File: src/rtl/stream_to_axi_r_if.sv
// Bus bundle for stream_to_axi_r.
//  Stream side : can_forwardR, input_valid, input_data -> input_ready
//  R side      : AXIS_rid/rdata/rresp/rlast/ruser/rvalid -> AXIS_rready
//  Status      : type_err, len_err, err_count
// modport slave  : the stream_to_axi_r block itself.
// modport master : the environment, which feeds the stream and consumes R beats.
interface stream_to_axi_r_if #(
  parameter int DATA_WIDTH    = 128,
  parameter int ID_WIDTH      = 32,
  parameter int USER_WIDTH    = 64,
  parameter int ERR_CNT_WIDTH = 8
);
  logic                     can_forwardR;
  logic                     input_valid;
  logic [DATA_WIDTH-1:0]    input_data;
  logic                     input_ready;
  logic [ID_WIDTH-1:0]      AXIS_rid;
  logic [DATA_WIDTH-1:0]    AXIS_rdata;
  logic [1:0]               AXIS_rresp;
  logic                     AXIS_rlast;
  logic [USER_WIDTH-1:0]    AXIS_ruser;
  logic                     AXIS_rvalid;
  logic                     AXIS_rready;
  logic                     type_err;
  logic                     len_err;
  logic [ERR_CNT_WIDTH-1:0] err_count;

  modport master (
    output can_forwardR, input_valid, input_data, AXIS_rready,
    input  input_ready, AXIS_rid, AXIS_rdata, AXIS_rresp, AXIS_rlast, AXIS_ruser,
           AXIS_rvalid, type_err, len_err, err_count
  );

  modport slave (
    input  can_forwardR, input_valid, input_data, AXIS_rready,
    output input_ready, AXIS_rid, AXIS_rdata, AXIS_rresp, AXIS_rlast, AXIS_ruser,
           AXIS_rvalid, type_err, len_err, err_count
  );
endinterface

File: src/rtl/stream_to_axi_r.sv
// stream_to_axi_r: far end of the R-channel stream link. Consumes word pairs
// (data word, then metadata word), checks the metadata type tag and rebuilds
// one AXI R beat per good pair. Tracks burst position to flag bursts that run
// to BURST_LEN beats without RLAST, and keeps a saturating error count.
// Ports:
//  clk   - clock, rising edge
//  reset - asynchronous, active-high
//  bus   - stream_to_axi_r_if.slave (stream in, R beat out, error status)
// Metadata word (LSB up): [1:0] rresp, [2] rlast, [ID_WIDTH+2:3] rid,
//  then USER_WIDTH bits ruser, type tag in the top STREAM_TYPE_WIDTH bits.
// Interface parameters must match the ones given here.
module stream_to_axi_r #(
  parameter int                           DATA_WIDTH        = 128,
  parameter int                           ID_WIDTH          = 32,
  parameter int                           USER_WIDTH        = 64,
  parameter int                           BURST_LEN         = 8,
  parameter int                           STREAM_TYPE_WIDTH = 3,
  parameter logic [STREAM_TYPE_WIDTH-1:0] STREAM_TYPE       = '0,
  parameter int                           ERR_CNT_WIDTH     = 8
) (
  input logic               clk,
  input logic               reset,
  stream_to_axi_r_if.slave  bus
);
  localparam int CNT_W    = (BURST_LEN > 1) ? $clog2(BURST_LEN) : 1;
  localparam int ID_LSB   = 3;
  localparam int USER_LSB = 3 + ID_WIDTH;
  localparam logic [CNT_W-1:0] CNT_MAX = CNT_W'(BURST_LEN - 1);

  generate
    if (3 + ID_WIDTH + USER_WIDTH + STREAM_TYPE_WIDTH > DATA_WIDTH) begin : g_bad_layout
      $error("stream_to_axi_r: metadata fields do not fit in DATA_WIDTH");
    end
  endgenerate

  typedef enum logic [1:0] {
    S_DATA = 2'd0,
    S_META = 2'd1,
    S_SEND = 2'd2
  } state_t;

  state_t                   state_q;
  logic [DATA_WIDTH-1:0]    data_q;
  logic [ID_WIDTH-1:0]      rid_q;
  logic [DATA_WIDTH-1:0]    rdata_q;
  logic [1:0]               rresp_q;
  logic                     rlast_q;
  logic [USER_WIDTH-1:0]    ruser_q;
  logic                     rvalid_q;
  logic                     type_err_q;
  logic                     len_err_q;
  logic [CNT_W-1:0]         beat_cnt_q;
  logic [ERR_CNT_WIDTH-1:0] err_cnt_q;

  logic                     ready;
  logic                     accept;
  logic                     tag_ok;

  // Ready is held low through reset so nothing is taken while the FSM is held.
  assign ready  = !reset && bus.can_forwardR && (state_q != S_SEND);
  assign accept = bus.input_valid && ready;
  assign tag_ok = (bus.input_data[DATA_WIDTH-1 -: STREAM_TYPE_WIDTH] == STREAM_TYPE);

  always_ff @(posedge clk or posedge reset) begin
    if (reset) begin
      state_q    <= S_DATA;
      data_q     <= '0;
      rid_q      <= '0;
      rdata_q    <= '0;
      rresp_q    <= '0;
      rlast_q    <= 1'b0;
      ruser_q    <= '0;
      rvalid_q   <= 1'b0;
      type_err_q <= 1'b0;
      len_err_q  <= 1'b0;
      beat_cnt_q <= '0;
      err_cnt_q  <= '0;
    end else begin
      type_err_q <= 1'b0;
      len_err_q  <= 1'b0;
      case (state_q)
        S_DATA: begin
          if (accept) begin
            data_q  <= bus.input_data;
            state_q <= S_META;
          end
        end
        S_META: begin
          if (accept) begin
            if (tag_ok) begin
              rdata_q  <= data_q;
              rresp_q  <= bus.input_data[1:0];
              rlast_q  <= bus.input_data[2];
              rid_q    <= bus.input_data[ID_LSB +: ID_WIDTH];
              ruser_q  <= bus.input_data[USER_LSB +: USER_WIDTH];
              rvalid_q <= 1'b1;
              state_q  <= S_SEND;
            end else begin
              // Bad tag: the whole pair is discarded.
              type_err_q <= 1'b1;
              if (!(&err_cnt_q)) err_cnt_q <= err_cnt_q + ERR_CNT_WIDTH'(1);
              state_q    <= S_DATA;
            end
          end
        end
        S_SEND: begin
          // rvalid is always high here, so rready alone completes the beat.
          if (bus.AXIS_rready) begin
            rvalid_q <= 1'b0;
            state_q  <= S_DATA;
            if (rlast_q) begin
              beat_cnt_q <= '0;
            end else if (beat_cnt_q == CNT_MAX) begin
              // Burst reached max length with no RLAST; beat still goes out.
              len_err_q  <= 1'b1;
              if (!(&err_cnt_q)) err_cnt_q <= err_cnt_q + ERR_CNT_WIDTH'(1);
              beat_cnt_q <= '0;
            end else begin
              beat_cnt_q <= beat_cnt_q + CNT_W'(1);
            end
          end
        end
        default: state_q <= S_DATA;
      endcase
    end
  end

  assign bus.input_ready = ready;
  assign bus.AXIS_rid    = rid_q;
  assign bus.AXIS_rdata  = rdata_q;
  assign bus.AXIS_rresp  = rresp_q;
  assign bus.AXIS_rlast  = rlast_q;
  assign bus.AXIS_ruser  = ruser_q;
  assign bus.AXIS_rvalid = rvalid_q;
  assign bus.type_err    = type_err_q;
  assign bus.len_err     = len_err_q;
  assign bus.err_count   = err_cnt_q;
endmodule

File: src/flat_wrapper.sv
// flat-port wrapper written by rule: the top's interface ports become plain ports
module stream_to_axi_r_flat 
#(
  parameter int                           DATA_WIDTH        = 128,
  parameter int                           ID_WIDTH          = 32,
  parameter int                           USER_WIDTH        = 64,
  parameter int                           BURST_LEN         = 8,
  parameter int                           STREAM_TYPE_WIDTH = 3,
  parameter logic [STREAM_TYPE_WIDTH-1:0] STREAM_TYPE       = '0,
  parameter int                           ERR_CNT_WIDTH     = 8
)
  (clk, reset, bus_can_forwardR, bus_input_valid, bus_input_data, bus_AXIS_rready, bus_input_ready, bus_AXIS_rid, bus_AXIS_rdata, bus_AXIS_rresp, bus_AXIS_rlast, bus_AXIS_ruser, bus_AXIS_rvalid, bus_type_err, bus_len_err, bus_err_count);
  stream_to_axi_r_if #(.DATA_WIDTH(DATA_WIDTH), .ID_WIDTH(ID_WIDTH), .USER_WIDTH(USER_WIDTH), .ERR_CNT_WIDTH(ERR_CNT_WIDTH)) bus_i ();
  input logic clk;
  input logic reset;
  input wire logic [$bits(bus_i.can_forwardR)-1:0] bus_can_forwardR;
  input wire logic [$bits(bus_i.input_valid)-1:0] bus_input_valid;
  input wire logic [$bits(bus_i.input_data)-1:0] bus_input_data;
  input wire logic [$bits(bus_i.AXIS_rready)-1:0] bus_AXIS_rready;
  output wire logic [$bits(bus_i.input_ready)-1:0] bus_input_ready;
  output wire logic [$bits(bus_i.AXIS_rid)-1:0] bus_AXIS_rid;
  output wire logic [$bits(bus_i.AXIS_rdata)-1:0] bus_AXIS_rdata;
  output wire logic [$bits(bus_i.AXIS_rresp)-1:0] bus_AXIS_rresp;
  output wire logic [$bits(bus_i.AXIS_rlast)-1:0] bus_AXIS_rlast;
  output wire logic [$bits(bus_i.AXIS_ruser)-1:0] bus_AXIS_ruser;
  output wire logic [$bits(bus_i.AXIS_rvalid)-1:0] bus_AXIS_rvalid;
  output wire logic [$bits(bus_i.type_err)-1:0] bus_type_err;
  output wire logic [$bits(bus_i.len_err)-1:0] bus_len_err;
  output wire logic [$bits(bus_i.err_count)-1:0] bus_err_count;
  assign bus_i.can_forwardR = bus_can_forwardR;
  assign bus_i.input_valid = bus_input_valid;
  assign bus_i.input_data = bus_input_data;
  assign bus_i.AXIS_rready = bus_AXIS_rready;
  assign bus_input_ready = bus_i.input_ready;
  assign bus_AXIS_rid = bus_i.AXIS_rid;
  assign bus_AXIS_rdata = bus_i.AXIS_rdata;
  assign bus_AXIS_rresp = bus_i.AXIS_rresp;
  assign bus_AXIS_rlast = bus_i.AXIS_rlast;
  assign bus_AXIS_ruser = bus_i.AXIS_ruser;
  assign bus_AXIS_rvalid = bus_i.AXIS_rvalid;
  assign bus_type_err = bus_i.type_err;
  assign bus_len_err = bus_i.len_err;
  assign bus_err_count = bus_i.err_count;
  stream_to_axi_r #(.DATA_WIDTH(DATA_WIDTH), .ID_WIDTH(ID_WIDTH), .USER_WIDTH(USER_WIDTH), .BURST_LEN(BURST_LEN), .STREAM_TYPE_WIDTH(STREAM_TYPE_WIDTH), .STREAM_TYPE(STREAM_TYPE), .ERR_CNT_WIDTH(ERR_CNT_WIDTH)) u_core (.clk(clk), .reset(reset), .bus(bus_i));
endmodule
File: config.mk
export PLATFORM = asap7
export DESIGN_NAME = stream_to_axi_r_flat
export DESIGN_NICKNAME = d
export VERILOG_FILES = /design/src/rtl/stream_to_axi_r_if.sv /design/src/rtl/stream_to_axi_r.sv /design/src/flat_wrapper.sv
export SDC_FILE = /design/constraint.sdc
export NUM_CORES = 1
export LEC_CHECK = 0
export BUFFER_PORTS_ARGS = -buffer_cell BUFx2_ASAP7_75t_R
export CAP_MARGIN = 20
export CORE_ASPECT_RATIO = 1.4
export CORE_UTILIZATION = 56
export CORNER = BC
export DETAILED_ROUTE_END_ITERATION = 8
export PLACE_DENSITY_LB_ADDON = 0.2
export SYNTH_ARGS = -nofsm -noshare
export SYNTH_HDL_FRONTEND = slang
export SYNTH_SLANG_ARGS = --single-unit
File: constraint.sdc
# times in ps, capacitances in fF
create_clock -name clk -period 1880 [get_ports clk]
set_input_delay 188 -clock clk [delete_from_list [all_inputs] [get_ports clk]]
set_output_delay 188 -clock clk [all_outputs]
set_load 5 [all_outputs]
==> results of run 1 <==
layer usage:
layer / track usage / share of wire / wire, µm / vias to the layer above
M1: - / - / - / 5685
M2: 0.280 / 0.33 / 1630 / 8724
M3: 0.228 / 0.47 / 2350 / 1253
M4: 0.0445 / 0.16 / 775 / 189
M5: 0.0289 / 0.040 / 197 / 0
M6: 0 / 0 / 0 / 0
M7: 0 / 0 / 0 / -
layout make-up:
cell class	count	area [µm²]	share of cell area
Timing Repair Buffer	383	28.8	0.101
Clock buffer	28	6.94	0.0244
Tie cell	371	16.2	0.0571
Sequential cell	371	141	0.495
Inverter	244	10.8	0.0379
Multi-Input combinational cell	759	75.0	0.264
Tap cell	178	5.19	0.0183
Clock inverter	3	0.510	0.00180
worst max-delay path, delay by kind of cell:
kind	cells	cell delay (ps)
buf+inv	3	65
compound gates	1	40
simple gates	2	194
logic make-up after synthesis:
logic type	count (synthesis)	share of synthesized area
other	1	0.000187
AOI/OAI and AO/OA	467	0.206
xor gates and xnor gates	5	0.00361
and+or+nand+nor	287	0.109
buffers and inverters	349	0.0809
DFF	371	0.600
report_power, final:
group	internal, W	switching (W)	total, W	leakage, nW
clock network	0.000103	0.0000990	0.000202	6.99
registers	0.000381	0.0000495	0.000430	45.1
logic	0.000143	0.000167	0.000310	91.7
synth_stat cells:
library cell             count  share of area
AND2x2_ASAP7_75t_R           4         0.0015
AND3x1_ASAP7_75t_R         133          0.050
AND5x1_ASAP7_75t_R           1        0.00050
AND5x2_ASAP7_75t_R           1         0.0012
AO21x1_ASAP7_75t_R         102          0.038
AOI21x1_ASAP7_75t_R        131          0.065
BUFx2_ASAP7_75t_R           66          0.021
BUFx3_ASAP7_75t_R           38          0.014
BUFx4f_ASAP7_75t_R           1        0.00050
DFFASRHQNx1_ASAP7_75t_R    371           0.60
INVx1_ASAP7_75t_R          242          0.045
INVx2_ASAP7_75t_R            2        0.00050
NAND2x1_ASAP7_75t_R        131          0.049
NAND3x1_ASAP7_75t_R          1        0.00068
NOR2x1_ASAP7_75t_R           4         0.0015
NOR3x1_ASAP7_75t_R           1        0.00068
OA21x2_ASAP7_75t_R         228          0.099
OA22x2_ASAP7_75t_R           1        0.00062
OAI21x1_ASAP7_75t_R          5         0.0025
OR2x2_ASAP7_75t_R            1        0.00037
OR3x1_ASAP7_75t_R            3         0.0011
OR4x1_ASAP7_75t_R            5         0.0022
OR5x1_ASAP7_75t_R            2         0.0010
TIEHIx1_ASAP7_75t_R          1        0.00019
XNOR2x1_ASAP7_75t_R          3         0.0022
XNOR2x2_ASAP7_75t_R          2         0.0014
metrics by stage:
step / hold WS [ps] / std cells / setup WS, ps
2_1_floorplan: 38.1 / 1850 / 1023
3_3_place_gp: 39.2 / 2305 / 1293
3_5_place_dp: 39.3 / 2305 / 1289
4_1_cts: 39.5 / 2336 / 1361
5_1_grt: 39.9 / 2337 / 1272
6_report: 39.2 / 2337 / 1277
sequential cells by signal, summed over array words and instances, names as in the netlist:
name,flops
u_core.bus.err_count,8
u_core.bus.AXIS_rid,32
u_core.bus.AXIS_ruser,64
u_core.data_q,128
u_core.bus.type_err,1
u_core.bus.len_err,1
u_core.bus.AXIS_rlast,1
u_core.bus.AXIS_rvalid,1
u_core.bus.AXIS_rresp,2
u_core.state_q,2
u_core.bus.AXIS_rdata,128
u_core.beat_cnt_q,3
worst paths after layout:
check,cells past startpoint,start,end
setup / recovery,6,reset,u_core.bus.AXIS_ruser[63]
hold / removal,1,u_core.bus.AXIS_rdata[105],u_core.bus.AXIS_rdata[105]
setup reg to reg,5,u_core.state_q[0],u_core.bus.AXIS_ruser[63]
hold reg to reg,1,u_core.bus.AXIS_rdata[105],u_core.bus.AXIS_rdata[105]
max in group asynchronous,4,reset,u_core.bus.AXIS_ruser[38]
min in group asynchronous,2,reset,u_core.data_q[56]
==> flow_results.xml, run 1 <==
<?xml version="1.0" encoding="UTF-8"?>
<metrics>
  <group name="global_routing">
    <metric name="grt_pass1_vias" unit="">14700</metric>
    <metric name="grt_remaining_overflow" unit="">0</metric>
    <metric name="track_usage" unit="">0.117</metric>
    <metric name="wire_length_of_the_first_global_routing_pass" unit="µm">7750</metric>
    <metric name="largest_net_degree_at_the_start_of_global_routing" unit="">174</metric>
  </group>
  <group name="timing">
    <metric name="rsz0062_at_grt" unit="">no</metric>
    <metric name="finalHoldViolCount" unit="">0</metric>
    <metric name="setup_total_negative_slack" unit="ps">0</metric>
    <metric name="worst_slew_pin_slew" unit="ps">418</metric>
    <metric name="layout_worst_path_cycle_share" unit="">0.321</metric>
    <metric name="final_period_minus_worst_setup_slack" unit="ps">603</metric>
    <metric name="timing.max_slew.rel_slack" unit="">-0.307</metric>
    <metric name="slew_viol_final" unit="">174</metric>
    <metric name="max_clock_freq" unit="MHz">1660</metric>
    <metric name="worst_clock_skew" unit="ps">7.76</metric>
    <metric name="setup-violations-final" unit="">0</metric>
  </group>
  <group name="critical_path">
    <metric name="cp-end-kind" unit="">flip-flop</metric>
    <metric name="cp_cell_sequence" unit="">BUFx2, INVx6, AND5x2, NAND2x2, BUFx6f, OA21x2</metric>
    <metric name="critical_path.startpoint_type" unit="">input pin</metric>
    <metric name="cpMaxStageDelayCell" unit="">NAND2x2_ASAP7_75t_R</metric>
    <metric name="critical_path_peak_fanout" unit="">88</metric>
    <metric name="cpPeakStageDelay" unit="ps">112</metric>
    <metric name="reg2reg_setup_slack" unit="ps">1384</metric>
    <metric name="worst_ep_arrival_time" unit="ps">651</metric>
    <metric name="worst-endpoint-required" unit="ps">1928</metric>
    <metric name="timing.setup.critical_path_class" unit="">input pin to flip-flop</metric>
  </group>
  <group name="route">
    <metric name="vias" unit="">15900</metric>
    <metric name="drt_pass1_iterations" unit="">4</metric>
    <metric name="vias_per_cell" unit="">6.78</metric>
    <metric name="avgRoutedWirePerCell" unit="µm">2.12</metric>
    <metric name="drt_iter0_drc" unit="">606</metric>
    <metric name="route.antenna.remaining_nets" unit="">0</metric>
    <metric name="detail_route.wirelength" unit="µm">4950</metric>
    <metric name="dr_drc_count" unit="">0</metric>
  </group>
  <group name="clocking">
    <metric name="insertion_delay" unit="ps">68</metric>
    <metric name="tritoncts" unit="">built</metric>
    <metric name="register_clock_pin_slew_on_the_reported_worst_setup_and_hold_paths" unit="ps">17</metric>
    <metric name="cts_inserted_buffers" unit="">18</metric>
    <metric name="postCtsSetupRepairBufs" unit="">0</metric>
    <metric name="post_cts_resize_count" unit="">0</metric>
    <metric name="cts_max_level" unit="">1</metric>
    <metric name="cts.hold.buffers_added" unit="">0</metric>
    <metric name="clk_root_buffer_cell" unit="">BUFx8_ASAP7_75t_R</metric>
    <metric name="cts-root-to-sink-buffers" unit="">3</metric>
    <metric name="cts.sink_count" unit="">371</metric>
  </group>
  <group name="hold_path">
    <metric name="holdCritPathClass" unit="">flip-flop to flip-flop</metric>
  </group>
  <group name="finish">
    <metric name="area_growth_syn_to_layout" unit="%">21.2</metric>
    <metric name="post_route_cells_drive_above_1_share" unit="">0.304</metric>
    <metric name="insertedDiodeCount" unit="">0</metric>
    <metric name="fill_cell_instance_count_of_the_final_layout" unit="">2172</metric>
    <metric name="nNetsFinal" unit="">2281</metric>
    <metric name="mostFrequentLayoutCell" unit="">BUFx2_ASAP7_75t_R</metric>
    <metric name="stdcell_area" unit="µm²">284</metric>
    <metric name="layout.cells.most_common_list" unit="">BUFx2_ASAP7_75t_R (375), DFFASRHQNx1_ASAP7_75t_R (371), TIEHIx1_ASAP7_75t_R (371), INVx1_ASAP7_75t_R (242), OA21x2_ASAP7_75t_R (228)</metric>
    <metric name="fin_util" unit="">0.686</metric>
  </group>
  <group name="die">
    <metric name="row_count" unit="">89</metric>
    <metric name="number_of_i_o_pins" unit="">372</metric>
    <metric name="die-width" unit="µm">19.3</metric>
    <metric name="floorplan.initialDensity" unit="">0.566</metric>
    <metric name="die_area" unit="µm²">505</metric>
    <metric name="die_h" unit="µm">26.2</metric>
    <metric name="core_area" unit="µm²">414</metric>
  </group>
  <group name="yosys">
    <metric name="yosysUniqueCellTypes" unit="">26</metric>
    <metric name="synth.yosys.seq_area_share" unit="">0.600</metric>
    <metric name="synthesis.yosys.warnings" unit="">1</metric>
    <metric name="netlist_area" unit="µm²">234</metric>
    <metric name="synth_seq_cells" unit="">371</metric>
    <metric name="synthesis.area_per_instance" unit="µm²">0.158</metric>
    <metric name="synthesis.instances" unit="">1480</metric>
  </group>
  <group name="placed_design">
    <metric name="place_hpwl" unit="µm">3380</metric>
    <metric name="place_area" unit="µm²">276</metric>
    <metric name="gp_routability_congestion" unit="">0.564</metric>
    <metric name="port_buf_inserts" unit="">371</metric>
  </group>
  <group name="pwr">
    <metric name="p_leak" unit="nW">144</metric>
    <metric name="p_total" unit="W">0.000942</metric>
    <metric name="vdd_ir_drop_max" unit="µV">1070</metric>
    <metric name="power-per-cell-area" unit="nW/µm²">3320</metric>
  </group>
  <group name="outcome">
    <metric name="status" unit="">finished with violations</metric>
    <metric name="failed_checks" unit="">max-slew violations</metric>
  </group>
  <group name="flow_run">
    <metric name="max_cap_viol_count" unit="">0</metric>
  </group>
</metrics>
(Power assumes the default switching activity.)
==> run 2, diff against run 1 <==
==> constraint.sdc (replaced) <==
# times in ps, capacitances in fF
create_clock -name clk -period 570 [get_ports clk]
set_input_delay 57 -clock clk [delete_from_list [all_inputs] [get_ports clk]]
set_output_delay 57 -clock clk [all_outputs]
set_load 5 [all_outputs]
==> flow_results.xml, run 2 (synthesis results as in run 1) <==
<?xml version="1.0" encoding="UTF-8"?>
<metrics>
  <group name="placed_design">
    <metric name="gp_routability_congestion" unit="">0.569</metric>
    <metric name="place_inst" unit="">2308</metric>
    <metric name="place_hpwl" unit="µm">3360</metric>
    <metric name="place_area" unit="µm²">277</metric>
    <metric name="port_buf_inserts" unit="">371</metric>
  </group>
  <group name="global_routing">
    <metric name="grt_pass1_vias" unit="">14600</metric>
    <metric name="grt_remaining_overflow" unit="">0</metric>
    <metric name="wire_length_of_the_first_global_routing_pass" unit="µm">7780</metric>
    <metric name="largest_net_degree_at_the_start_of_global_routing" unit="">154</metric>
    <metric name="track_usage" unit="">0.117</metric>
  </group>
  <group name="pwr">
    <metric name="power_frac_comb" unit="">0.329</metric>
    <metric name="switching_share" unit="">0.334</metric>
    <metric name="cell_internal_power" unit="W">0.00207</metric>
    <metric name="p_total" unit="W">0.00311</metric>
    <metric name="p_leak" unit="nW">145</metric>
    <metric name="vdd_ir_drop_max" unit="µV">3330</metric>
    <metric name="pwr-share-seq" unit="">0.457</metric>
    <metric name="power-per-cell-area" unit="nW/µm²">10900</metric>
    <metric name="pwr-share-clk" unit="">0.214</metric>
    <metric name="total_switching_power" unit="W">0.00104</metric>
  </group>
  <group name="die">
    <metric name="die-width" unit="µm">19.3</metric>
    <metric name="floorplan.initialDensity" unit="">0.566</metric>
    <metric name="row_count" unit="">89</metric>
    <metric name="core_area" unit="µm²">414</metric>
    <metric name="die_area" unit="µm²">505</metric>
    <metric name="number_of_i_o_pins" unit="">372</metric>
    <metric name="die_h" unit="µm">26.2</metric>
  </group>
  <group name="finish">
    <metric name="stdcell_area" unit="µm²">286</metric>
    <metric name="post_route_cells_drive_above_1_share" unit="">0.314</metric>
    <metric name="fin_cells" unit="">2369</metric>
    <metric name="multiInputGateArea" unit="µm²">75.0</metric>
    <metric name="layout.area.seq" unit="µm²">141</metric>
    <metric name="insertedDiodeCount" unit="">0</metric>
    <metric name="area_growth_syn_to_layout" unit="%">22.1</metric>
    <metric name="fill_cell_instance_count_of_the_final_layout" unit="">2142</metric>
    <metric name="nNetsFinal" unit="">2313</metric>
    <metric name="layout.cells.most_common_list" unit="">BUFx2_ASAP7_75t_R (403), DFFASRHQNx1_ASAP7_75t_R (371), TIEHIx1_ASAP7_75t_R (371), INVx1_ASAP7_75t_R (242), OA21x2_ASAP7_75t_R (228)</metric>
    <metric name="mostFrequentLayoutCell" unit="">BUFx2_ASAP7_75t_R</metric>
  </group>
  <group name="critical_path">
    <metric name="timing.rr.start" unit="">u_core.state_q[0]</metric>
    <metric name="cp_cell_sequence" unit="">BUFx2, INVx8, AND5x2, BUFx3, BUFx6f, AND3x1, AOI21x1</metric>
    <metric name="critical_path_peak_fanout" unit="">153</metric>
    <metric name="timing.setup.critical_path_class" unit="">input pin to flip-flop</metric>
    <metric name="crit_buf_inv" unit="">4</metric>
    <metric name="top_family_by_delay_on_critical_path" unit="">buffers and inverters</metric>
    <metric name="cpPeakStageDelay" unit="ps">59</metric>
    <metric name="critical_path.startpoint_type" unit="">input pin</metric>
    <metric name="worst-endpoint-required" unit="ps">617</metric>
    <metric name="cp-end-kind" unit="">flip-flop</metric>
    <metric name="cpMaxStageDelayCell" unit="">AND5x2_ASAP7_75t_R</metric>
    <metric name="worst_ep_arrival_time" unit="ps">486</metric>
    <metric name="crit_start" unit="">reset</metric>
  </group>
  <group name="route">
    <metric name="detail_route.wirelength" unit="µm">4940</metric>
    <metric name="route.antenna.remaining_nets" unit="">0</metric>
    <metric name="vias_per_cell" unit="">6.78</metric>
    <metric name="vias" unit="">16100</metric>
    <metric name="dr_drc_count" unit="">0</metric>
    <metric name="drt_iter0_drc" unit="">524</metric>
    <metric name="avgRoutedWirePerCell" unit="µm">2.09</metric>
    <metric name="drt_pass1_iterations" unit="">6</metric>
  </group>
  <group name="timing">
    <metric name="setup_total_negative_slack" unit="ps">0</metric>
    <metric name="timing.max_slew.rel_slack" unit="">-0.252</metric>
    <metric name="max_clock_freq" unit="MHz">2280</metric>
    <metric name="finalHoldViolCount" unit="">0</metric>
    <metric name="rsz0062_at_grt" unit="">no</metric>
    <metric name="setup-violations-final" unit="">0</metric>
    <metric name="finalHoldWorstSlack" unit="ps">2.01</metric>
    <metric name="worst_clock_skew" unit="ps">7.28</metric>
    <metric name="layout_worst_path_cycle_share" unit="">0.770</metric>
    <metric name="final_period_minus_worst_setup_slack" unit="ps">439</metric>
    <metric name="slew_viol_final" unit="">106</metric>
    <metric name="worst_slew_pin_slew" unit="ps">401</metric>
  </group>
  <group name="hold_path">
    <metric name="worstHoldStart" unit="">bus_input_data[15]</metric>
    <metric name="holdCritPathClass" unit="">input pin to flip-flop</metric>
  </group>
  <group name="clocking">
    <metric name="clk_root_buffer_cell" unit="">BUFx8_ASAP7_75t_R</metric>
    <metric name="register_clock_pin_slew_on_the_reported_worst_setup_and_hold_paths" unit="ps">18</metric>
    <metric name="cts_max_level" unit="">1</metric>
    <metric name="tritoncts" unit="">built</metric>
    <metric name="postCtsSetupRepairBufs" unit="">0</metric>
    <metric name="cts_inserted_buffers" unit="">18</metric>
    <metric name="insertion_delay" unit="ps">68</metric>
    <metric name="cts.sink_count" unit="">371</metric>
    <metric name="cts-root-to-sink-buffers" unit="">3</metric>
  </group>
  <group name="outcome">
    <metric name="status" unit="">finished with violations</metric>
    <metric name="failed_checks" unit="">max-slew violations</metric>
  </group>
  <group name="flow_run">
    <metric name="max_cap_viol_count" unit="">0</metric>
  </group>
</metrics>
## run 2: final timing paths
kind / endpoint / slack [ps] / depth (start not counted)
min in group asynchronous: u_core.bus.AXIS_ruser[47] / 10 / 2
hold / removal: u_core.bus.AXIS_rid[12] / 2 / 2
setup reg to reg: u_core.bus.AXIS_ruser[5] / 161 / 6
setup / recovery: u_core.bus.AXIS_rdata[1] / 131 / 7
hold reg to reg: u_core.bus.AXIS_rdata[34] / 39 / 1
max in group asynchronous: u_core.bus.AXIS_rdata[95] / 337 / 3
## run 2: metrics by stage
step | util | worst slack (ps)
final | 0.691 | 131
after global placement | 0.668 | 163
after detailed placement | 0.668 | 161
after floorplan | - | 78.6
after CTS | 0.686 | 226
after global routing | 0.691 | 137
## run 2: power groups by stage
stage	sequential, W	combinational (W)	clock [W]
after CTS	0.00142	0.00102	0.000671
after global routing	0.00143	0.00106	0.000695
after global placement	0.00144	0.00101	0
after detailed placement	0.00144	0.00102	0
after floorplan	0.00143	0.000792	0
final	0.00142	0.00102	0.000666
## run 2: cell type report
cell class                      count  share of cell area
Clock inverter                      4             0.00117
Multi-Input combinational cell    759               0.262
Sequential cell                   371               0.492
Tie cell                          371              0.0567
Inverter                          244              0.0377
Timing Repair Buffer              415               0.108
Tap cell                          178              0.0181
Clock buffer                       27              0.0242
## run 2: metal layers
| metal | share of wire | routed length (µm) | vias to the layer above | global-route usage |
|---|---|---|---|---|
| M1 | - | - | 5751 | - |
| M2 | 0.33 | 1650 | 8847 | 0.283 |
| M3 | 0.48 | 2390 | 1279 | 0.233 |
| M4 | 0.14 | 716 | 171 | 0.0395 |
| M5 | 0.037 | 183 | 2 | 0.0268 |
| M6 | 0 | 0 | 0 | 0 |
| M7 | 0 | 0 | - | 0 |
## run 2: timing repair
| action | in CTS | in global routing |
|---|---|---|
| gates resized for setup | 0 | 0 |
| hold buffers | 1 | 29 |
| endpoints found under the hold margin | 1 | 40 |
==> run 3, diff against run 2 <==
--- a/config.mk
+++ b/config.mk
@@ -8,7 +8,7 @@
 export BUFFER_PORTS_ARGS = -buffer_cell BUFx2_ASAP7_75t_R
 export CAP_MARGIN = 20
 export CORE_ASPECT_RATIO = 1.4
-export CORE_UTILIZATION = 56
+export CORE_UTILIZATION = 51
 export CORNER = BC
 export DETAILED_ROUTE_END_ITERATION = 8
 export PLACE_DENSITY_LB_ADDON = 0.2
==> constraint.sdc (replaced) <==
# times in ps, capacitances in fF
create_clock -name clk -period 370 [get_ports clk]
set_input_delay 37 -clock clk [delete_from_list [all_inputs] [get_ports clk]]
set_output_delay 37 -clock clk [all_outputs]
set_load 5 [all_outputs]
==> flow_results.xml, run 3 (synthesis results as in run 1) <==
<?xml version="1.0" encoding="UTF-8"?>
<metrics>
  <group name="critical_path">
    <metric name="timing.setup.critical_path_class" unit="">input pin to flip-flop</metric>
    <metric name="timing.rr.start" unit="">u_core.state_q[0]</metric>
    <metric name="crit_start" unit="">reset</metric>
    <metric name="worst-endpoint-required" unit="ps">421</metric>
    <metric name="cp-end-kind" unit="">flip-flop</metric>
    <metric name="worst_ep_arrival_time" unit="ps">368</metric>
    <metric name="critical_path_peak_fanout" unit="">83</metric>
    <metric name="critical_path.startpoint_type" unit="">input pin</metric>
  </group>
  <group name="route">
    <metric name="avgRoutedWirePerCell" unit="µm">2.00</metric>
    <metric name="vias" unit="">17200</metric>
    <metric name="dr_drc_count" unit="">0</metric>
    <metric name="drt_pass1_iterations" unit="">4</metric>
    <metric name="route.antenna.remaining_nets" unit="">0</metric>
    <metric name="vias_per_cell" unit="">6.58</metric>
    <metric name="drt_iter0_drc" unit="">426</metric>
    <metric name="detail_route.wirelength" unit="µm">5240</metric>
  </group>
  <group name="timing">
    <metric name="timing.max_slew.rel_slack" unit="">0.204</metric>
    <metric name="rsz0062_at_grt" unit="">no</metric>
    <metric name="finalHoldViolCount" unit="">0</metric>
    <metric name="final_period_minus_worst_setup_slack" unit="ps">317</metric>
    <metric name="finalHoldWorstSlack" unit="ps">3.07</metric>
    <metric name="worst_slew_pin_slew" unit="ps">255</metric>
    <metric name="fin_ws" unit="ps">53.2</metric>
    <metric name="slew_viol_final" unit="">0</metric>
    <metric name="layout_worst_path_cycle_share" unit="">0.856</metric>
    <metric name="worst_clock_skew" unit="ps">7.52</metric>
    <metric name="setup-violations-final" unit="">0</metric>
    <metric name="max_clock_freq" unit="MHz">3160</metric>
    <metric name="setup_total_negative_slack" unit="ps">0</metric>
  </group>
  <group name="finish">
    <metric name="layout.cells.most_common_list" unit="">BUFx2_ASAP7_75t_R (631), DFFASRHQNx1_ASAP7_75t_R (371), TIEHIx1_ASAP7_75t_R (371), INVx1_ASAP7_75t_R (242), OA21x2_ASAP7_75t_R (228)</metric>
    <metric name="nNetsFinal" unit="">2551</metric>
    <metric name="post_route_cells_drive_above_1_share" unit="">0.381</metric>
    <metric name="mostFrequentLayoutCell" unit="">BUFx2_ASAP7_75t_R</metric>
    <metric name="layout.area.seq" unit="µm²">141</metric>
    <metric name="fin_util" unit="">0.672</metric>
    <metric name="area_growth_syn_to_layout" unit="%">29.9</metric>
    <metric name="multiInputGateArea" unit="µm²">75.0</metric>
    <metric name="fill_cell_instance_count_of_the_final_layout" unit="">2311</metric>
    <metric name="insertedDiodeCount" unit="">0</metric>
  </group>
  <group name="die">
    <metric name="die_h" unit="µm">27.4</metric>
    <metric name="floorplan.initialDensity" unit="">0.517</metric>
    <metric name="core_area" unit="µm²">453</metric>
    <metric name="die_area" unit="µm²">550</metric>
    <metric name="number_of_i_o_pins" unit="">372</metric>
    <metric name="row_count" unit="">93</metric>
    <metric name="die-width" unit="µm">20.1</metric>
  </group>
  <group name="outcome">
    <metric name="status" unit="">complete, no violations</metric>
  </group>
  <group name="pwr">
    <metric name="p_total" unit="W">0.00486</metric>
    <metric name="p_leak" unit="nW">157</metric>
    <metric name="power-per-cell-area" unit="nW/µm²">16000</metric>
    <metric name="vdd_ir_drop_max" unit="µV">5220</metric>
  </group>
  <group name="clocking">
    <metric name="cts.sink_count" unit="">371</metric>
    <metric name="cts_max_level" unit="">1</metric>
    <metric name="postCtsSetupRepairBufs" unit="">0</metric>
    <metric name="cts.hold.buffers_added" unit="">258</metric>
    <metric name="post_cts_resize_count" unit="">0</metric>
    <metric name="cts_inserted_buffers" unit="">18</metric>
    <metric name="cts-root-to-sink-buffers" unit="">3</metric>
    <metric name="tritoncts" unit="">built</metric>
    <metric name="clk_root_buffer_cell" unit="">BUFx8_ASAP7_75t_R</metric>
    <metric name="register_clock_pin_slew_on_the_reported_worst_setup_and_hold_paths" unit="ps">14</metric>
    <metric name="insertion_delay" unit="ps">70</metric>
  </group>
  <group name="hold_path">
    <metric name="worstHoldStart" unit="">bus_input_data[127]</metric>
    <metric name="holdCritPathClass" unit="">input pin to flip-flop</metric>
  </group>
  <group name="global_routing">
    <metric name="grt_pass1_vias" unit="">16200</metric>
    <metric name="largest_net_degree_at_the_start_of_global_routing" unit="">140</metric>
    <metric name="wire_length_of_the_first_global_routing_pass" unit="µm">8430</metric>
    <metric name="grt_remaining_overflow" unit="">0</metric>
    <metric name="track_usage" unit="">0.114</metric>
  </group>
  <group name="placed_design">
    <metric name="preCtsSetupSlack" unit="ps">105</metric>
    <metric name="place_hpwl" unit="µm">3500</metric>
    <metric name="port_buf_inserts" unit="">371</metric>
    <metric name="gp_routability_congestion" unit="">0.591</metric>
  </group>
  <group name="flow_run">
    <metric name="max_cap_viol_count" unit="">0</metric>
  </group>
</metrics>
run 3: critical path: stages:
cell and delay, ps:
BUFx2_ASAP7_75t_R 11, BUFx2_ASAP7_75t_R 12, BUFx2_ASAP7_75t_R 12, BUFx2_ASAP7_75t_R 18
INVx8_ASAP7_75t_R 14, AND3x1_ASAP7_75t_R 38, NAND3x2_ASAP7_75t_R 22, BUFx6f_ASAP7_75t_R 29
NAND2x1_ASAP7_75t_R 33, OA21x2_ASAP7_75t_R 20
run 3: cell type report:
| class | count | share of cell area |
|---|---|---|
| timing repair buffer | 653 | 0.161 |
| tie | 371 | 0.0533 |
| clock inverter | 7 | 0.00196 |
| tap | 186 | 0.0178 |
| inverter | 244 | 0.0354 |
| clock buffer | 25 | 0.0221 |
| sequential | 371 | 0.462 |
| multi-input combinational | 759 | 0.246 |
run 3: path summary, 6_finish.rpt:
kind	endpoint	slack, ps	cells after the start
setup reg to reg	u_core.data_q[107]	98	3
max in group asynchronous	u_core.bus.AXIS_ruser[21]	156	7
min in group asynchronous	u_core.bus.AXIS_rdata[109]	10	5
hold / removal	u_core.data_q[127]	3	3
setup / recovery	u_core.data_q[97]	53	10
hold reg to reg	u_core.bus.AXIS_rdata[13]	39	1
run 3: per-layer routing:
layer | track usage | part of all wire | wire length, µm
M7 | 0 | 0 | 0
M5 | 0.0263 | 0.035 | 182
M6 | 0 | 0 | 0
M2 | 0.272 | 0.35 | 1810
M4 | 0.0364 | 0.13 | 699
M3 | 0.229 | 0.49 | 2550
run 3: power by group:
| group | internal (W) | switching (W) |
|---|---|---|
| sequential | 0.00193 | 0.000251 |
| clock | 0.000520 | 0.000518 |
| combinational | 0.000768 | 0.000867 |
run 3: through the flow:
stage               cells  instance area [µm²]
floorplan            1850                  251
global placement     2324                  278
detailed placement   2324                  278
CTS                  2614                  304
global route         2616                  304
finish               2616                  304
